File: src/rtl/tlc_pkg.sv
// -----------------------------------------------------------------------------
// tlc_pkg
// Shared definitions for the traffic phase controller:
//   - tlc_state_t : phase encoding of the controller FSM
//   - tlc_dir_t   : which green a pedestrian walk phase returns to
//   - LAMP_*      : one-hot lamp encodings {red,yellow,green}
//   - T_*_DEF     : default dwell presets loaded into the external countdown
// Build option: TLC_PED_EN adds the ST_PED_WALK phase to the state enum.
// -----------------------------------------------------------------------------
package tlc_pkg;

    localparam int unsigned PRESET_W = 7;

    localparam logic [2:0] LAMP_RED    = 3'b100;
    localparam logic [2:0] LAMP_YELLOW = 3'b010;
    localparam logic [2:0] LAMP_GREEN  = 3'b001;

    localparam logic [PRESET_W-1:0] T_GREEN_DEF  = 7'd30;
    localparam logic [PRESET_W-1:0] T_YELLOW_DEF = 7'd4;
    localparam logic [PRESET_W-1:0] T_ALLRED_DEF = 7'd2;
    localparam logic [PRESET_W-1:0] T_WALK_DEF   = 7'd10;

    typedef enum logic [2:0] {
        ST_ALL_RED_A = 3'd0,
        ST_NS_GREEN  = 3'd1,
        ST_NS_YELLOW = 3'd2,
        ST_ALL_RED_B = 3'd3,
        ST_EW_GREEN  = 3'd4,
`ifdef TLC_PED_EN
        ST_EW_YELLOW = 3'd5,
        ST_PED_WALK  = 3'd6
`else
        ST_EW_YELLOW = 3'd5
`endif
    } tlc_state_t;

    typedef enum logic {
        DIR_NS = 1'b0,
        DIR_EW = 1'b1
    } tlc_dir_t;

    // Both clearance phases behave identically apart from their successor.
    function automatic logic is_all_red(input tlc_state_t s);
        return (s == ST_ALL_RED_A) || (s == ST_ALL_RED_B);
    endfunction

endpackage

File: src/rtl/tlc_ped_latch.sv
// -----------------------------------------------------------------------------
// tlc_ped_latch
// Set-dominant pedestrian request latch. A request arriving in the same cycle
// the controller consumes the previous one survives, so it is served at the
// following all-red phase.
// Ports:
//   clk       : clock, rising edge
//   rst_n     : asynchronous active-low reset (clears the latch)
//   i_set     : request level, sets the latch
//   i_clr     : consume pulse from the controller
//   o_pending : latched request
// -----------------------------------------------------------------------------
module tlc_ped_latch (
    input  logic clk,
    input  logic rst_n,
    input  logic i_set,
    input  logic i_clr,
    output logic o_pending
);

    logic r_pending;

    always_ff @(posedge clk or negedge rst_n) begin
        if (!rst_n) begin
            r_pending <= 1'b0;
        end else begin
            r_pending <= i_set | (r_pending & ~i_clr);
        end
    end

    assign o_pending = r_pending;

endmodule

File: src/rtl/traffic_phase_ctrl.sv
// -----------------------------------------------------------------------------
// traffic_phase_ctrl
// Two-way intersection phase sequencer driving an external countdown timer.
// Cycle: ALL_RED_A -> NS_GREEN -> NS_YELLOW -> ALL_RED_B -> EW_GREEN ->
//        EW_YELLOW -> ALL_RED_A. With TLC_PED_EN defined, a latched
//        pedestrian request diverts an all-red exit into PED_WALK, which then
//        resumes at the green that would otherwise have followed.
// Build option: TLC_PED_EN (undefined: ped_req ignored, walk tied low).
// Ports:
//   clk          : clock, rising edge
//   rst_n        : asynchronous active-low reset
//   timer_active : external countdown nonzero
//   ped_req      : level pedestrian request
//   timer_start  : one-cycle pulse loading the countdown with timer_preset
//   timer_preset : dwell preset of the phase just entered (held between pulses)
//   ns_light     : north-south lamps {red,yellow,green}
//   ew_light     : east-west lamps {red,yellow,green}
//   walk         : pedestrian walk lamp
// -----------------------------------------------------------------------------
module traffic_phase_ctrl
    import tlc_pkg::*;
#(
    parameter logic [6:0] T_GREEN  = T_GREEN_DEF,
    parameter logic [6:0] T_YELLOW = T_YELLOW_DEF,
    parameter logic [6:0] T_ALLRED = T_ALLRED_DEF,
    parameter logic [6:0] T_WALK   = T_WALK_DEF
) (
    input  logic       clk,
    input  logic       rst_n,
    input  logic       timer_active,
    input  logic       ped_req,
    output logic       timer_start,
    output logic [6:0] timer_preset,
    output logic [2:0] ns_light,
    output logic [2:0] ew_light,
    output logic       walk
);

    tlc_state_t r_state;
    tlc_state_t w_next;
    logic       r_timer_start;
    logic [6:0] r_timer_preset;
    logic       w_advance;
    logic       w_ped_set;
    logic       w_ped_clr;
    logic       w_ped_pending;

    function automatic logic [6:0] preset_of(input tlc_state_t s);
        case (s)
            ST_NS_GREEN, ST_EW_GREEN:   return T_GREEN;
            ST_NS_YELLOW, ST_EW_YELLOW: return T_YELLOW;
`ifdef TLC_PED_EN
            ST_PED_WALK:                return T_WALK;
`endif
            default:                    return T_ALLRED;
        endcase
    endfunction

    // The countdown has not yet seen the load while timer_start is high, so
    // timer_active is only trusted in cycles after the pulse.
    assign w_advance = !r_timer_start && !timer_active;

`ifdef TLC_PED_EN
    tlc_dir_t r_pend_dir;
    logic     w_take_walk;

    always_comb begin
        w_next      = ST_ALL_RED_A;
        w_take_walk = 1'b0;
        case (r_state)
            ST_ALL_RED_A: begin
                w_next = ST_NS_GREEN;
                if (w_ped_pending) begin
                    w_next      = ST_PED_WALK;
                    w_take_walk = 1'b1;
                end
            end
            ST_NS_GREEN:  w_next = ST_NS_YELLOW;
            ST_NS_YELLOW: w_next = ST_ALL_RED_B;
            ST_ALL_RED_B: begin
                w_next = ST_EW_GREEN;
                if (w_ped_pending) begin
                    w_next      = ST_PED_WALK;
                    w_take_walk = 1'b1;
                end
            end
            ST_EW_GREEN:  w_next = ST_EW_YELLOW;
            ST_EW_YELLOW: w_next = ST_ALL_RED_A;
            ST_PED_WALK:  w_next = (r_pend_dir == DIR_EW) ? ST_EW_GREEN : ST_NS_GREEN;
            default:      w_next = ST_ALL_RED_A;
        endcase
    end

    assign w_ped_set = ped_req;
    assign w_ped_clr = w_advance & w_take_walk & is_all_red(r_state);
`else
    always_comb begin
        w_next = ST_ALL_RED_A;
        case (r_state)
            ST_ALL_RED_A: w_next = ST_NS_GREEN;
            ST_NS_GREEN:  w_next = ST_NS_YELLOW;
            ST_NS_YELLOW: w_next = ST_ALL_RED_B;
            ST_ALL_RED_B: w_next = ST_EW_GREEN;
            ST_EW_GREEN:  w_next = ST_EW_YELLOW;
            ST_EW_YELLOW: w_next = ST_ALL_RED_A;
            default:      w_next = ST_ALL_RED_A;
        endcase
    end

    // Latch is held idle; the request input and walk preset have no effect.
    logic w_unused_ped;
    assign w_ped_set    = 1'b0;
    assign w_ped_clr    = 1'b0;
    assign w_unused_ped = ped_req | w_ped_pending | (|T_WALK);
`endif

    tlc_ped_latch u_ped_latch (
        .clk       (clk),
        .rst_n     (rst_n),
        .i_set     (w_ped_set),
        .i_clr     (w_ped_clr),
        .o_pending (w_ped_pending)
    );

    always_ff @(posedge clk or negedge rst_n) begin
        if (!rst_n) begin
            r_state        <= ST_ALL_RED_A;
            r_timer_start  <= 1'b0;
            r_timer_preset <= '0;
`ifdef TLC_PED_EN
            r_pend_dir     <= DIR_NS;
`endif
        end else begin
            r_timer_start <= 1'b0;
            if (w_advance) begin
                r_state        <= w_next;
                r_timer_start  <= 1'b1;
                r_timer_preset <= preset_of(w_next);
`ifdef TLC_PED_EN
                // Remember which green the walk interrupted.
                if (w_take_walk) begin
                    r_pend_dir <= (r_state == ST_ALL_RED_B) ? DIR_EW : DIR_NS;
                end
`endif
            end
        end
    end

    // Lamps decode only from the state register; every non-driving phase,
    // including the walk, shows red on both approaches.
    always_comb begin
        ns_light = LAMP_RED;
        ew_light = LAMP_RED;
        case (r_state)
            ST_NS_GREEN:  ns_light = LAMP_GREEN;
            ST_NS_YELLOW: ns_light = LAMP_YELLOW;
            ST_EW_GREEN:  ew_light = LAMP_GREEN;
            ST_EW_YELLOW: ew_light = LAMP_YELLOW;
            default: begin
                ns_light = LAMP_RED;
                ew_light = LAMP_RED;
            end
        endcase
    end

`ifdef TLC_PED_EN
    assign walk = (r_state == ST_PED_WALK);
`else
    assign walk = 1'b0;
`endif

    assign timer_start  = r_timer_start;
    assign timer_preset = r_timer_preset;

endmodule

File: config.mk
export PLATFORM = asap7
export DESIGN_NAME = traffic_phase_ctrl
export DESIGN_NICKNAME = d
export VERILOG_FILES = /design/src/rtl/tlc_pkg.sv /design/src/rtl/tlc_ped_latch.sv /design/src/rtl/traffic_phase_ctrl.sv
export SDC_FILE = /design/constraint.sdc
export NUM_CORES = 1
export LEC_CHECK = 0
export ABC_AREA = 1
export BUFFER_PORTS_ARGS = -buffer_cell BUFx2_ASAP7_75t_R
export CAP_MARGIN = 15
export CORE_MARGIN = 3
export CORE_UTILIZATION = 45
export CORNER = BC
export CTS_BUF_LIST = BUFx16f_ASAP7_75t_R
export DETAILED_ROUTE_END_ITERATION = 10
export PLACE_DENSITY = 0.84
export SYNTH_ARGS = -nofsm -noshare
export SYNTH_HDL_FRONTEND = slang
export SYNTH_HIERARCHICAL = 1
export SYNTH_MINIMUM_KEEP_SIZE = 0
export SYNTH_SLANG_ARGS = --single-unit
File: constraint.sdc
# times in ps, capacitances in fF
create_clock -name clk -period 290 [get_ports clk]
set_input_delay 87 -clock clk [delete_from_list [all_inputs] [get_ports clk]]
set_output_delay 87 -clock clk [all_outputs]
set_load 5 [all_outputs]
==> results of run 1 <==
==> cells by family after synthesis <==
logic type / after synthesis / synth area share, %
and+or+nand+nor: 24 / 32.93
buffers and inverters: 16 / 17.17
AOI/OAI and AO/OA: 8 / 12.38
DFF: 7 / 36.33
other: 2 / 1.198
==> power breakdown <==
part	total [W]	internal [W]	switching, W
clock	0.000117	0.0000946	0.0000220
combinational	0.000153	0.0000520	0.000101
sequential	0.0000787	0.0000527	0.0000260
total	0.000349	0.000199	0.000149
==> area by class of cell <==
class	count	area, um^2
well taps	28	0.8165
clock inverters	1	0.04374
flip-flops and latches	7	2.654
tie cells	11	0.4811
repair buffers	13	0.9477
multi-input cells	32	3.310
fillers	104	5.293
inverters	9	0.5978
clock buffers	3	0.9623
==> through the flow <==
| step | power [W] | instance area, um^2 |
|---|---|---|
| floorplan | 0.0002116 | 7.698 |
| global placement | 0.0002341 | 8.806 |
| detailed placement | 0.0002351 | 8.806 |
| CTS | 0.0003529 | 9.812 |
| global route | 0.0003599 | 9.812 |
| finish | 0.0003488 | 9.812 |
==> worst register-to-register path: cells and delay by family, from the launching register on <==
kind | cells | stage delay (ps)
compound gates | 1 | 9
buf+inv | 1 | 12
simple gates | 2 | 34
flops | 1 | 69
==> state kept, by name, indices dropped and copies added, names as in the netlist <==
| signal | flops |
|---|---|
| r_state | 3 |
| timer_preset | 3 |
| timer_start | 1 |
==> cells in the final DEF, fill, tap and decap left out, types with 2 or more instances in the layout <==
| master | n |
|---|---|
| TIEHIx1_ASAP7_75t_R | 7 |
| NOR2x1_ASAP7_75t_R | 5 |
| NOR2x2_ASAP7_75t_R | 2 |
| INVx1_ASAP7_75t_R | 6 |
| NAND2x1_ASAP7_75t_R | 13 |
| OAI21x1_ASAP7_75t_R | 7 |
| NAND2x2_ASAP7_75t_R | 2 |
| TIELOx1_ASAP7_75t_R | 4 |
| DFFASRHQNx1_ASAP7_75t_R | 7 |
| BUFx2_ASAP7_75t_R | 13 |
| BUFx16f_ASAP7_75t_R | 3 |
==> synth_stat cells <==
| cell | n |
|---|---|
| AO21x1_ASAP7_75t_R | 1 |
| NAND2x2_ASAP7_75t_R | 2 |
| AND2x2_ASAP7_75t_R | 1 |
| NOR2x1_ASAP7_75t_R | 5 |
| NAND2x1_ASAP7_75t_R | 13 |
| NOR2x2_ASAP7_75t_R | 2 |
| OAI21x1_ASAP7_75t_R | 7 |
| INVx2_ASAP7_75t_R | 1 |
| DFFASRHQNx1_ASAP7_75t_R | 7 |
| INVx3_ASAP7_75t_R | 1 |
| BUFx6f_ASAP7_75t_R | 2 |
| TIEHIx1_ASAP7_75t_R | 1 |
| INVx8_ASAP7_75t_R | 1 |
| INVx1_ASAP7_75t_R | 5 |
| INVx5_ASAP7_75t_R | 1 |
| TIELOx1_ASAP7_75t_R | 1 |
| BUFx2_ASAP7_75t_R | 5 |
| NAND3x1_ASAP7_75t_R | 1 |
==> per-layer routing <==
| layer | wire [um] | track usage (%) |
|---|---|---|
| M2 | 50 | 3.285 |
| M5 | 14 | 1.828 |
| M3 | 61 | 3.317 |
| M6 | 0 | 0 |
| M7 | 0 | 0 |
| M4 | 23 | 1.531 |
==> worst paths after layout <==
check	startpoint	depth (start not counted)	end
setup / recovery	r_state[0]	4	ns_light[2]
hold / removal	timer_preset[1]	3	timer_preset[1]
setup reg to reg	r_state[0]	4	r_state[2]
hold reg to reg	timer_preset[1]	3	timer_preset[1]
max in group asynchronous	rst_n	1	r_state[2]
min in group asynchronous	rst_n	1	timer_preset[3]
==> results_tabular.tex, run 1 <==
\begin{tabular}{lr}
\hline
Metric & Value \\
\hline
\multicolumn{2}{l}{\textbf{Timing}} \\
\quad Final setup violating endpoints & 0 \\
\quad Final TNS setup & 0 ps \\
\quad Unrepaired setup endpoints after global routing & no \\
\quad Hold\_ws & 49.74 ps \\
\quad Final worst path period need & 257.1 ps \\
\quad Worst relative slew slack & 72.18\% \\
\quad Final hold vios & 0 \\
\quad Highest attainable clock frequency & 3890 MHz \\
\quad Final setup slack of the worst path & 32.92 ps \\
\quad Slew @ Worst Pin & 89.03 ps \\
\quad Tcrit/Tclk final & 88.65\% \\
\quad Skew final & 0.7412 ps \\
\quad Final-report max-slew violation count & 0 \\
\multicolumn{2}{l}{\textbf{Synthesis}} \\
\quad Netlist Area Pre-Place & 7.305 um\^{}2 \\
\quad Yosys warning total & 32 \\
\quad Library cell occupying the most area in the post-synthesis netlist & DFFASRHQNx1\_ASAP7\_75t\_R \\
\quad Mapped Avg Cell Area & 0.1282 um\^{}2 \\
\quad Fraction of post-synthesis cell area in the top cell type by area & 36.33\% \\
\quad Area contributors post-synth & DFFASRHQNx1\_ASAP7\_75t\_R, NAND2x1\_ASAP7\_75t\_R, OAI21x1\_ASAP7\_75t\_R \\
\quad Distinct cell type count of the synthesized netlist & 18 \\
\quad Count of mapped cells out of synthesis & 57 \\
\quad Synthesis-stage register bit count & 7 \\
\quad Sequential share of the synthesized area & 36.33\% \\
\multicolumn{2}{l}{\textbf{Final layout}} \\
\quad Net count, final & 81 \\
\quad Syn-to-layout area delta & 34.32\% \\
\quad Count of inserted antenna diode cells & 0 \\
\quad Fraction of final layout cells sized beyond drive strength 1 & 32.89\% \\
\quad Final design utilization & 64.96\% \\
\quad Non-filler cells in the finished layout & 104 \\
\multicolumn{2}{l}{\textbf{Route}} \\
\quad Number of detailed-routing iterations run before antenna repair & 2 \\
\quad Vias & 450 \\
\quad Count of routing violations after the opening detailed-route iteration & 4 \\
\quad Detailed-route wire length per cell & 1.442 um \\
\quad DRC viols & 0 \\
\quad Final antenna-violating net count & 0 \\
\quad Vias per Instance & 4.327 \\
\quad Sum of routed wire length over all layers & 150 um \\
\multicolumn{2}{l}{\textbf{Global routing}} \\
\quad Global-route wire length before repair & 230 um \\
\quad GRT overflow & 0 \\
\quad Largest net degree at the start of global routing & 8 \\
\quad Number of global-route vias before repair & 470 \\
\quad Global router's overall resource usage & 1.984\% \\
\multicolumn{2}{l}{\textbf{Setup path}} \\
\quad Sort of element at the end of the critical path & primary output \\
\quad Kind of cell adding the most delay to the critical path & flip-flops \\
\quad Worst-path fanout max & 6 \\
\quad Arr. time, crit path & 170 ps \\
\quad Most prevalent standard cell on the critical path & NAND2x1\_ASAP7\_75t\_R \\
\quad Slowest cell delay on critical path & 69 ps \\
\quad CP Cell Sequence & NAND2x2 -> NAND2x1 -> NAND2x1 -> BUFx2 \\
\quad Critical Path RT & 203 ps \\
\quad Combined buffer and inverter count along the critical path & 1 \\
\quad FF-to-FF setup slack & 152 ps \\
\quad Category of the most critical setup path & register to primary output \\
\quad CP Launch Type & register \\
\quad Slowest library cell on the worst path & DFFASRHQNx1\_ASAP7\_75t\_R \\
\multicolumn{2}{l}{\textbf{Pwr}} \\
\quad Pwr dens & 35540 nW/um\^{}2 \\
\quad Static leakage & 5.017 nW \\
\quad Maximum VDD drop & 7.827 mV \\
\multicolumn{2}{l}{\textbf{Clock network}} \\
\quad Maximum buffer depth of the clock tree & 2 \\
\quad CTS buffer count & 3 \\
\quad Clock sink count & 7 \\
\quad Total of cells resized after clock tree synthesis & 0 \\
\quad Source-to-sink clock delay at the later pin of the worst-skew pair & 27 ps \\
\quad H-tree Lvls & 1 \\
\quad Cell at the root of the clock tree & BUFx16f\_ASAP7\_75t\_R \\
\quad TritonCTS clock tree & done \\
\quad Register clock-pin slew on the reported worst setup and hold paths & 6 ps \\
\quad Post-CTS setup-driven buffer insertion count & 0 \\
\quad CTS Hold Bufs & 0 \\
\multicolumn{2}{l}{\textbf{Floorplan}} \\
\quad Number of top-level pins & 19 \\
\quad Die area & 100.6 um\^{}2 \\
\quad Core region area & 15.10 um\^{}2 \\
\quad Initial Utilization & 48.36\% \\
\quad Die Width & 10.03 um \\
\quad Count of standard-cell rows & 14 \\
\quad Die H & 10.03 um \\
\multicolumn{2}{l}{\textbf{Run status}} \\
\quad Result of the run & finished, final reports clean \\
\multicolumn{2}{l}{\textbf{Place}} \\
\quad Count of buffers from port buffering & 13 \\
\quad RePlAce Congestion & 0.5029 \\
\quad Setup slack at placement & 60.56 ps \\
\quad Post-DP HPWL & 128.4 um \\
\quad Instance count after placement with tap cells included & 100 \\
\multicolumn{2}{l}{\textbf{Worst hold path}} \\
\quad Type of the worst min-delay path & register to register \\
\multicolumn{2}{l}{\textbf{Flow run}} \\
\quad Max Cap Viol & 0 \\
\hline
\end{tabular}
(Power assumes the default switching activity.)
==> run 2: changes to the inputs <==
- CELL_PAD_IN_SITES_DETAIL_PLACEMENT: unset -> 1
- CELL_PAD_IN_SITES_GLOBAL_PLACEMENT: unset -> 1
- CORE_UTILIZATION: 45 -> 40
- PLACE_DENSITY: 0.84 -> 0.94
- RECOVER_POWER: unset -> 25
==> run 2 against run 1 <==
Effect of this change: clock power hardly changed; wire length is 20% higher; setup slack worse by 1.4 ps; via count is 3.6% higher; fmax is 0.56% lower; non-clock buffer count stayed put; largest cell class unchanged.
==> results_tabular.tex, run 2 (synthesis results as in run 1) <==
\begin{tabular}{lr}
\hline
Metric & Value \\
\hline
\multicolumn{2}{l}{\textbf{Setup path}} \\
\quad Combined buffer and inverter count along the critical path & 1 \\
\quad Slowest cell delay on critical path & 69 ps \\
\quad Arr. time, crit path & 172 ps \\
\quad Worst-path fanout max & 6 \\
\quad Most prevalent standard cell on the critical path & NAND2x1\_ASAP7\_75t\_R \\
\quad Critical Path RT & 203 ps \\
\quad Slowest library cell on the worst path & DFFASRHQNx1\_ASAP7\_75t\_R \\
\quad CP Launch Type & register \\
\quad Sort of element at the end of the critical path & primary output \\
\quad Category of the most critical setup path & register to primary output \\
\quad Kind of cell adding the most delay to the critical path & flip-flops \\
\quad CP Cell Sequence & NAND2x2 -> NAND2x1 -> NAND2x1 -> BUFx2 \\
\multicolumn{2}{l}{\textbf{Timing}} \\
\quad Final-report max-slew violation count & 0 \\
\quad Final worst path period need & 258.5 ps \\
\quad Highest attainable clock frequency & 3868 MHz \\
\quad Final TNS setup & 0 ps \\
\quad Final hold vios & 0 \\
\quad Unrepaired setup endpoints after global routing & no \\
\quad Final setup violating endpoints & 0 \\
\quad Tcrit/Tclk final & 89.14\% \\
\quad Final setup slack of the worst path & 31.48 ps \\
\quad Worst relative slew slack & 72.21\% \\
\quad Skew final & 0.7349 ps \\
\quad Slew @ Worst Pin & 88.94 ps \\
\multicolumn{2}{l}{\textbf{Global routing}} \\
\quad M4 global-route usage & 1.663\% \\
\quad GRT overflow & 0 \\
\quad Global router's overall resource usage & 2.215\% \\
\quad Number of global-route vias before repair & 500 \\
\quad Largest net degree at the start of global routing & 8 \\
\quad M3 Use GR & 3.968\% \\
\quad M2 demand-to-capacity share in global routing & 3.544\% \\
\quad GR peak layer & M3 \\
\quad Global-route wire length before repair & 283 um \\
\multicolumn{2}{l}{\textbf{Floorplan}} \\
\quad Die H & 10.27 um \\
\quad Initial Utilization & 45.88\% \\
\quad Die area & 105.5 um\^{}2 \\
\quad Number of top-level pins & 19 \\
\quad Count of standard-cell rows & 14 \\
\quad Die Width & 10.27 um \\
\quad Core region area & 15.92 um\^{}2 \\
\multicolumn{2}{l}{\textbf{Route}} \\
\quad Number of detailed-routing iterations run before antenna repair & 2 \\
\quad Count of routing violations after the opening detailed-route iteration & 2 \\
\quad DRC viols & 0 \\
\quad Final antenna-violating net count & 0 \\
\quad Detailed-route wire length per cell & 1.731 um \\
\quad Sum of routed wire length over all layers & 180 um \\
\quad Vias & 466 \\
\quad Vias per Instance & 4.481 \\
\multicolumn{2}{l}{\textbf{Final layout}} \\
\quad Finished Cell Area & 9.812 um\^{}2 \\
\quad Non-filler cells in the finished layout & 104 \\
\quad Count of inserted antenna diode cells & 0 \\
\quad Most frequent cells in the layout & NAND2x1\_ASAP7\_75t\_R, BUFx2\_ASAP7\_75t\_R, OAI21x1\_ASAP7\_75t\_R, DFFASRHQNx1\_ASAP7\_75t\_R, TIEHIx1\_ASAP7\_75t\_R \\
\quad Syn-to-layout area delta & 34.32\% \\
\quad Fraction of final layout cells sized beyond drive strength 1 & 32.89\% \\
\quad Net count, final & 81 \\
\multicolumn{2}{l}{\textbf{Pwr}} \\
\quad Total power consumption of the routed design & 0.0003519 W \\
\quad Pwr dens & 35860 nW/um\^{}2 \\
\quad Clock group share of total power & 33.3\% \\
\quad Maximum VDD drop & 6.437 mV \\
\quad Static leakage & 5.017 nW \\
\quad Share of power burned in combinational logic & 44.1\% \\
\quad Fraction of power spent switching nets & 43.35\% \\
\quad Sequential group share of total power & 22.6\% \\
\quad P\_sw & 0.0001526 W \\
\quad Internal power & 0.0001993 W \\
\multicolumn{2}{l}{\textbf{Place}} \\
\quad Count of buffers from port buffering & 13 \\
\quad Post-DP HPWL & 141.6 um \\
\quad Setup slack at placement & 59.70 ps \\
\quad RePlAce Congestion & 0.4930 \\
\quad Post-Place Cell Area & 8.806 um\^{}2 \\
\quad Instance count after placement with tap cells included & 100 \\
\multicolumn{2}{l}{\textbf{Clock network}} \\
\quad Source-to-sink clock delay at the later pin of the worst-skew pair & 27 ps \\
\quad CTS buffer count & 3 \\
\quad CTS Hold Bufs & 0 \\
\quad H-tree Lvls & 1 \\
\quad Maximum buffer depth of the clock tree & 2 \\
\quad TritonCTS clock tree & done \\
\quad Total of cells resized after clock tree synthesis & 0 \\
\quad Post-CTS setup-driven buffer insertion count & 0 \\
\quad Clock sink count & 7 \\
\quad Cell at the root of the clock tree & BUFx16f\_ASAP7\_75t\_R \\
\quad Register clock-pin slew on the reported worst setup and hold paths & 6 ps \\
\multicolumn{2}{l}{\textbf{Worst hold path}} \\
\quad Type of the worst min-delay path & register to register \\
\multicolumn{2}{l}{\textbf{Run status}} \\
\quad Result of the run & finished, final reports clean \\
\multicolumn{2}{l}{\textbf{Flow run}} \\
\quad Max Cap Viol & 0 \\
\hline
\end{tabular}
run 2: final cells by class:
type	count	area, um^2
clock buffers	3	0.9623
inverters	9	0.5978
repair buffers	13	0.9477
tie cells	11	0.4811
fillers	125	6.109
clock inverters	1	0.04374
well taps	28	0.8165
flip-flops and latches	7	2.654
multi-input cells	32	3.310
run 2: metrics by stage:
stage / hold WS, ps / utilization [%]
final: 50.86 / 61.63
after global routing: 51.46 / 61.63
after CTS: 51.02 / 61.63
after detailed placement: 49.76 / 55.31
after global placement: 49.13 / 55.31
after floorplan: 58.87 / -
run 2: power by group through the flow:
stage,clock (W),sequential [W],combinational [W]
finish,0.000117,0.0000795,0.000155
global route,0.000119,0.0000807,0.000164
CTS,0.000118,0.0000797,0.000159
detailed placement,0,0.0000795,0.000157
global placement,0,0.0000793,0.000155
floorplan,0,0.0000632,0.000148
run 2: worst reg2reg max path: stages (launching register included):
cell	delay, ps
DFFASRHQNx1_ASAP7_75t_R	70
NAND2x1_ASAP7_75t_R	24
INVx1_ASAP7_75t_R	14
OAI21x1_ASAP7_75t_R	9
NAND2x1_ASAP7_75t_R	12
run 2: metal layers:
layer	share of wire (%)	wire, um
M6	0	0
M5	8.9	16
M7	0	0
M3	46	82
M4	13	24
M2	32	57
run 2: worst paths after layout:
path                            startpoint         endpoint  slack, ps  depth (start not counted)
max                             r_state[0]      ns_light[2]         31                          4
min                        timer_preset[1]  timer_preset[1]         51                          3
max reg2reg                     r_state[0]       r_state[2]        148                          4
min reg2reg                timer_preset[1]  timer_preset[1]         51                          3
max in group asynchronous            rst_n  timer_preset[3]        222                          1
min in group asynchronous            rst_n       r_state[1]         60                          1
==> run 3: changes to the inputs <==
- CTS_BUF_LIST: BUFx16f_ASAP7_75t_R -> unset
==> run 3 against run 2 <==
Effect of this change: die area unchanged; total power shrank 25%; largest power group unchanged; register-to-register slack is essentially flat; first-iteration DRC count up 50%; non-clock buffer count unchanged; critical endpoint unchanged.
==> results_tabular.tex, run 3 (synthesis results as in run 1) <==
\begin{tabular}{lr}
\hline
Metric & Value \\
\hline
\multicolumn{2}{l}{\textbf{Setup path}} \\
\quad Capture instance of the worst register-to-register path & r\_state[2] \\
\quad Slowest library cell on the worst path & DFFASRHQNx1\_ASAP7\_75t\_R \\
\quad R2r worst-path depth & 4 \\
\quad Worst-path fanout max & 6 \\
\quad Arr. time, crit path & 173 ps \\
\quad Reg-to-Reg Start & r\_state[0] \\
\quad FF-to-FF setup slack & 149 ps \\
\quad Capture point of the worst path & ns\_light[2] \\
\quad Slowest cell delay on critical path & 71 ps \\
\quad Category of the most critical setup path & register to primary output \\
\quad CP Cell Sequence & NAND2x2 -> NAND2x1 -> NAND2x1 -> BUFx2 \\
\quad Sort of element at the end of the critical path & primary output \\
\quad Critical Path RT & 203 ps \\
\quad CP Launch Type & register \\
\quad Most prevalent standard cell on the critical path & NAND2x1\_ASAP7\_75t\_R \\
\quad Launching instance or port of the critical path & r\_state[0] \\
\multicolumn{2}{l}{\textbf{Pwr}} \\
\quad Static leakage & 4.197 nW \\
\quad Pwr dens & 29050 nW/um\^{}2 \\
\quad Maximum VDD drop & 5.700 mV \\
\multicolumn{2}{l}{\textbf{Clock network}} \\
\quad Clock sink count & 7 \\
\quad TritonCTS clock tree & done \\
\quad Total of cells resized after clock tree synthesis & 0 \\
\quad Post-CTS setup-driven buffer insertion count & 0 \\
\quad Maximum buffer depth of the clock tree & 2 \\
\quad CTS Hold Bufs & 0 \\
\quad H-tree Lvls & 1 \\
\quad Register clock-pin slew on the reported worst setup and hold paths & 11 ps \\
\quad Cell at the root of the clock tree & BUFx2\_ASAP7\_75t\_R \\
\quad CTS buffer count & 3 \\
\quad Source-to-sink clock delay at the later pin of the worst-skew pair & 27 ps \\
\multicolumn{2}{l}{\textbf{Final layout}} \\
\quad Most frequent cells in the layout & BUFx2\_ASAP7\_75t\_R, NAND2x1\_ASAP7\_75t\_R, OAI21x1\_ASAP7\_75t\_R, DFFASRHQNx1\_ASAP7\_75t\_R, TIEHIx1\_ASAP7\_75t\_R \\
\quad Net count, final & 81 \\
\quad Final design utilization & 57.14\% \\
\quad Most common cell after layout, fill and taps aside & BUFx2\_ASAP7\_75t\_R \\
\quad Non-filler cells in the finished layout & 104 \\
\quad Count of inserted antenna diode cells & 0 \\
\quad Syn-to-layout area delta & 24.54\% \\
\quad Fraction of final layout cells sized beyond drive strength 1 & 34.21\% \\
\multicolumn{2}{l}{\textbf{Global routing}} \\
\quad Global router's overall resource usage & 1.955\% \\
\quad GRT overflow & 0 \\
\quad Largest net degree at the start of global routing & 8 \\
\quad Number of global-route vias before repair & 485 \\
\quad Global-route wire length before repair & 253 um \\
\multicolumn{2}{l}{\textbf{Timing}} \\
\quad Final setup slack of the worst path & 29.95 ps \\
\quad Final hold vios & 0 \\
\quad Skew final & 1.173 ps \\
\quad Tcrit/Tclk final & 89.67\% \\
\quad Worst relative slew slack & 72.28\% \\
\quad Slew @ Worst Pin & 88.71 ps \\
\quad Unrepaired setup endpoints after global routing & no \\
\quad Final-report max-slew violation count & 0 \\
\quad Highest attainable clock frequency & 3845 MHz \\
\quad Final worst path period need & 260.1 ps \\
\quad Final setup violating endpoints & 0 \\
\quad Hold\_ws & 50.43 ps \\
\quad Final TNS setup & 0 ps \\
\multicolumn{2}{l}{\textbf{Worst hold path}} \\
\quad Type of the worst min-delay path & register to register \\
\quad WHS Path Cells & 3 \\
\multicolumn{2}{l}{\textbf{Route}} \\
\quad Final antenna-violating net count & 0 \\
\quad Sum of routed wire length over all layers & 160 um \\
\quad Detailed-route wire length per cell & 1.538 um \\
\quad Count of routing violations after the opening detailed-route iteration & 3 \\
\quad Vias & 461 \\
\quad Number of detailed-routing iterations run before antenna repair & 2 \\
\quad DRC viols & 0 \\
\quad Vias per Instance & 4.433 \\
\multicolumn{2}{l}{\textbf{Place}} \\
\quad Instance count after placement with tap cells included & 100 \\
\quad RePlAce Congestion & 0.4930 \\
\quad Post-DP HPWL & 141.6 um \\
\quad Count of buffers from port buffering & 13 \\
\quad Setup slack at placement & 59.70 ps \\
\multicolumn{2}{l}{\textbf{Flow run}} \\
\quad Max Cap Viol & 0 \\
\multicolumn{2}{l}{\textbf{Floorplan}} \\
\quad Initial Utilization & 45.88\% \\
\quad Count of standard-cell rows & 14 \\
\quad Core region area & 15.92 um\^{}2 \\
\quad Die area & 105.5 um\^{}2 \\
\quad Number of top-level pins & 19 \\
\quad Die H & 10.27 um \\
\quad Die Width & 10.27 um \\
\multicolumn{2}{l}{\textbf{Run status}} \\
\quad Result of the run & finished, final reports clean \\
\hline
\end{tabular}
-- run 3: changes by cell type in the layout (fill, tap and decap cells not counted) --
cell	before	now
INVx1_ASAP7_75t_R	6	5
BUFx2_ASAP7_75t_R	13	17
BUFx16f_ASAP7_75t_R	3	0
-- run 3: worst min path at each step --
| stage | startpoint | endpoint | slack (ps) |
|---|---|---|---|
| 2_1_floorplan | r_state[0] | timer_preset[2] | 59 |
| 3_3_place_gp | timer_preset[1] | timer_preset[1] | 49 |
| 3_5_place_dp | timer_preset[2] | timer_preset[2] | 50 |
| 4_1_cts | timer_preset[2] | timer_preset[2] | 50 |
| 5_1_grt | timer_preset[1] | timer_preset[1] | 51 |
| 6_report | timer_preset[2] | timer_preset[2] | 50 |
-- run 3: layer usage --
metal	part of all wire [%]	wire, um	track usage [%]
M7	0	0	0
M6	0	0	0
M5	8.8	14	1.750
M4	13	21	1.441
M3	40	64	3.073
M2	38	60	3.544
-- run 3: per-stage QoR --
| stage | instance area [um^2] | power (W) |
|---|---|---|
| after global placement | 8.806 | 0.0002344 |
| after CTS | 9.098 | 0.0002682 |
| final | 9.098 | 0.0002643 |
| after global routing | 9.098 | 0.0002750 |
| after floorplan | 7.698 | 0.0002116 |
| after detailed placement | 8.806 | 0.0002366 |
-- run 3: layout make-up --
cell class,count,area [um^2]
Tie cell,11,0.4811
Timing Repair Buffer,13,0.9477
Fill cell,127,6.823
Tap cell,28,0.8165
Inverter,9,0.5978
Sequential cell,7,2.654
Multi-Input combinational cell,32,3.310
Clock buffer,4,0.2916
-- run 3: power by group --
part / internal [W] / total (W) / switching, W / leakage (nW)
Clock: 0.0000182 / 0.0000314 / 0.0000133 / 0.174
Combinational: 0.0000520 / 0.000154 / 0.000102 / 3.22
Sequential: 0.0000524 / 0.0000788 / 0.0000264 / 0.800
Total: 0.000123 / 0.000264 / 0.000142 / 4.20
-- run 3: worst max-delay path: cells and delay by family (launching register included) --
kind          cells  cell delay [ps]
buf+inv           1               23
simple gates      3               50
flops             1               71
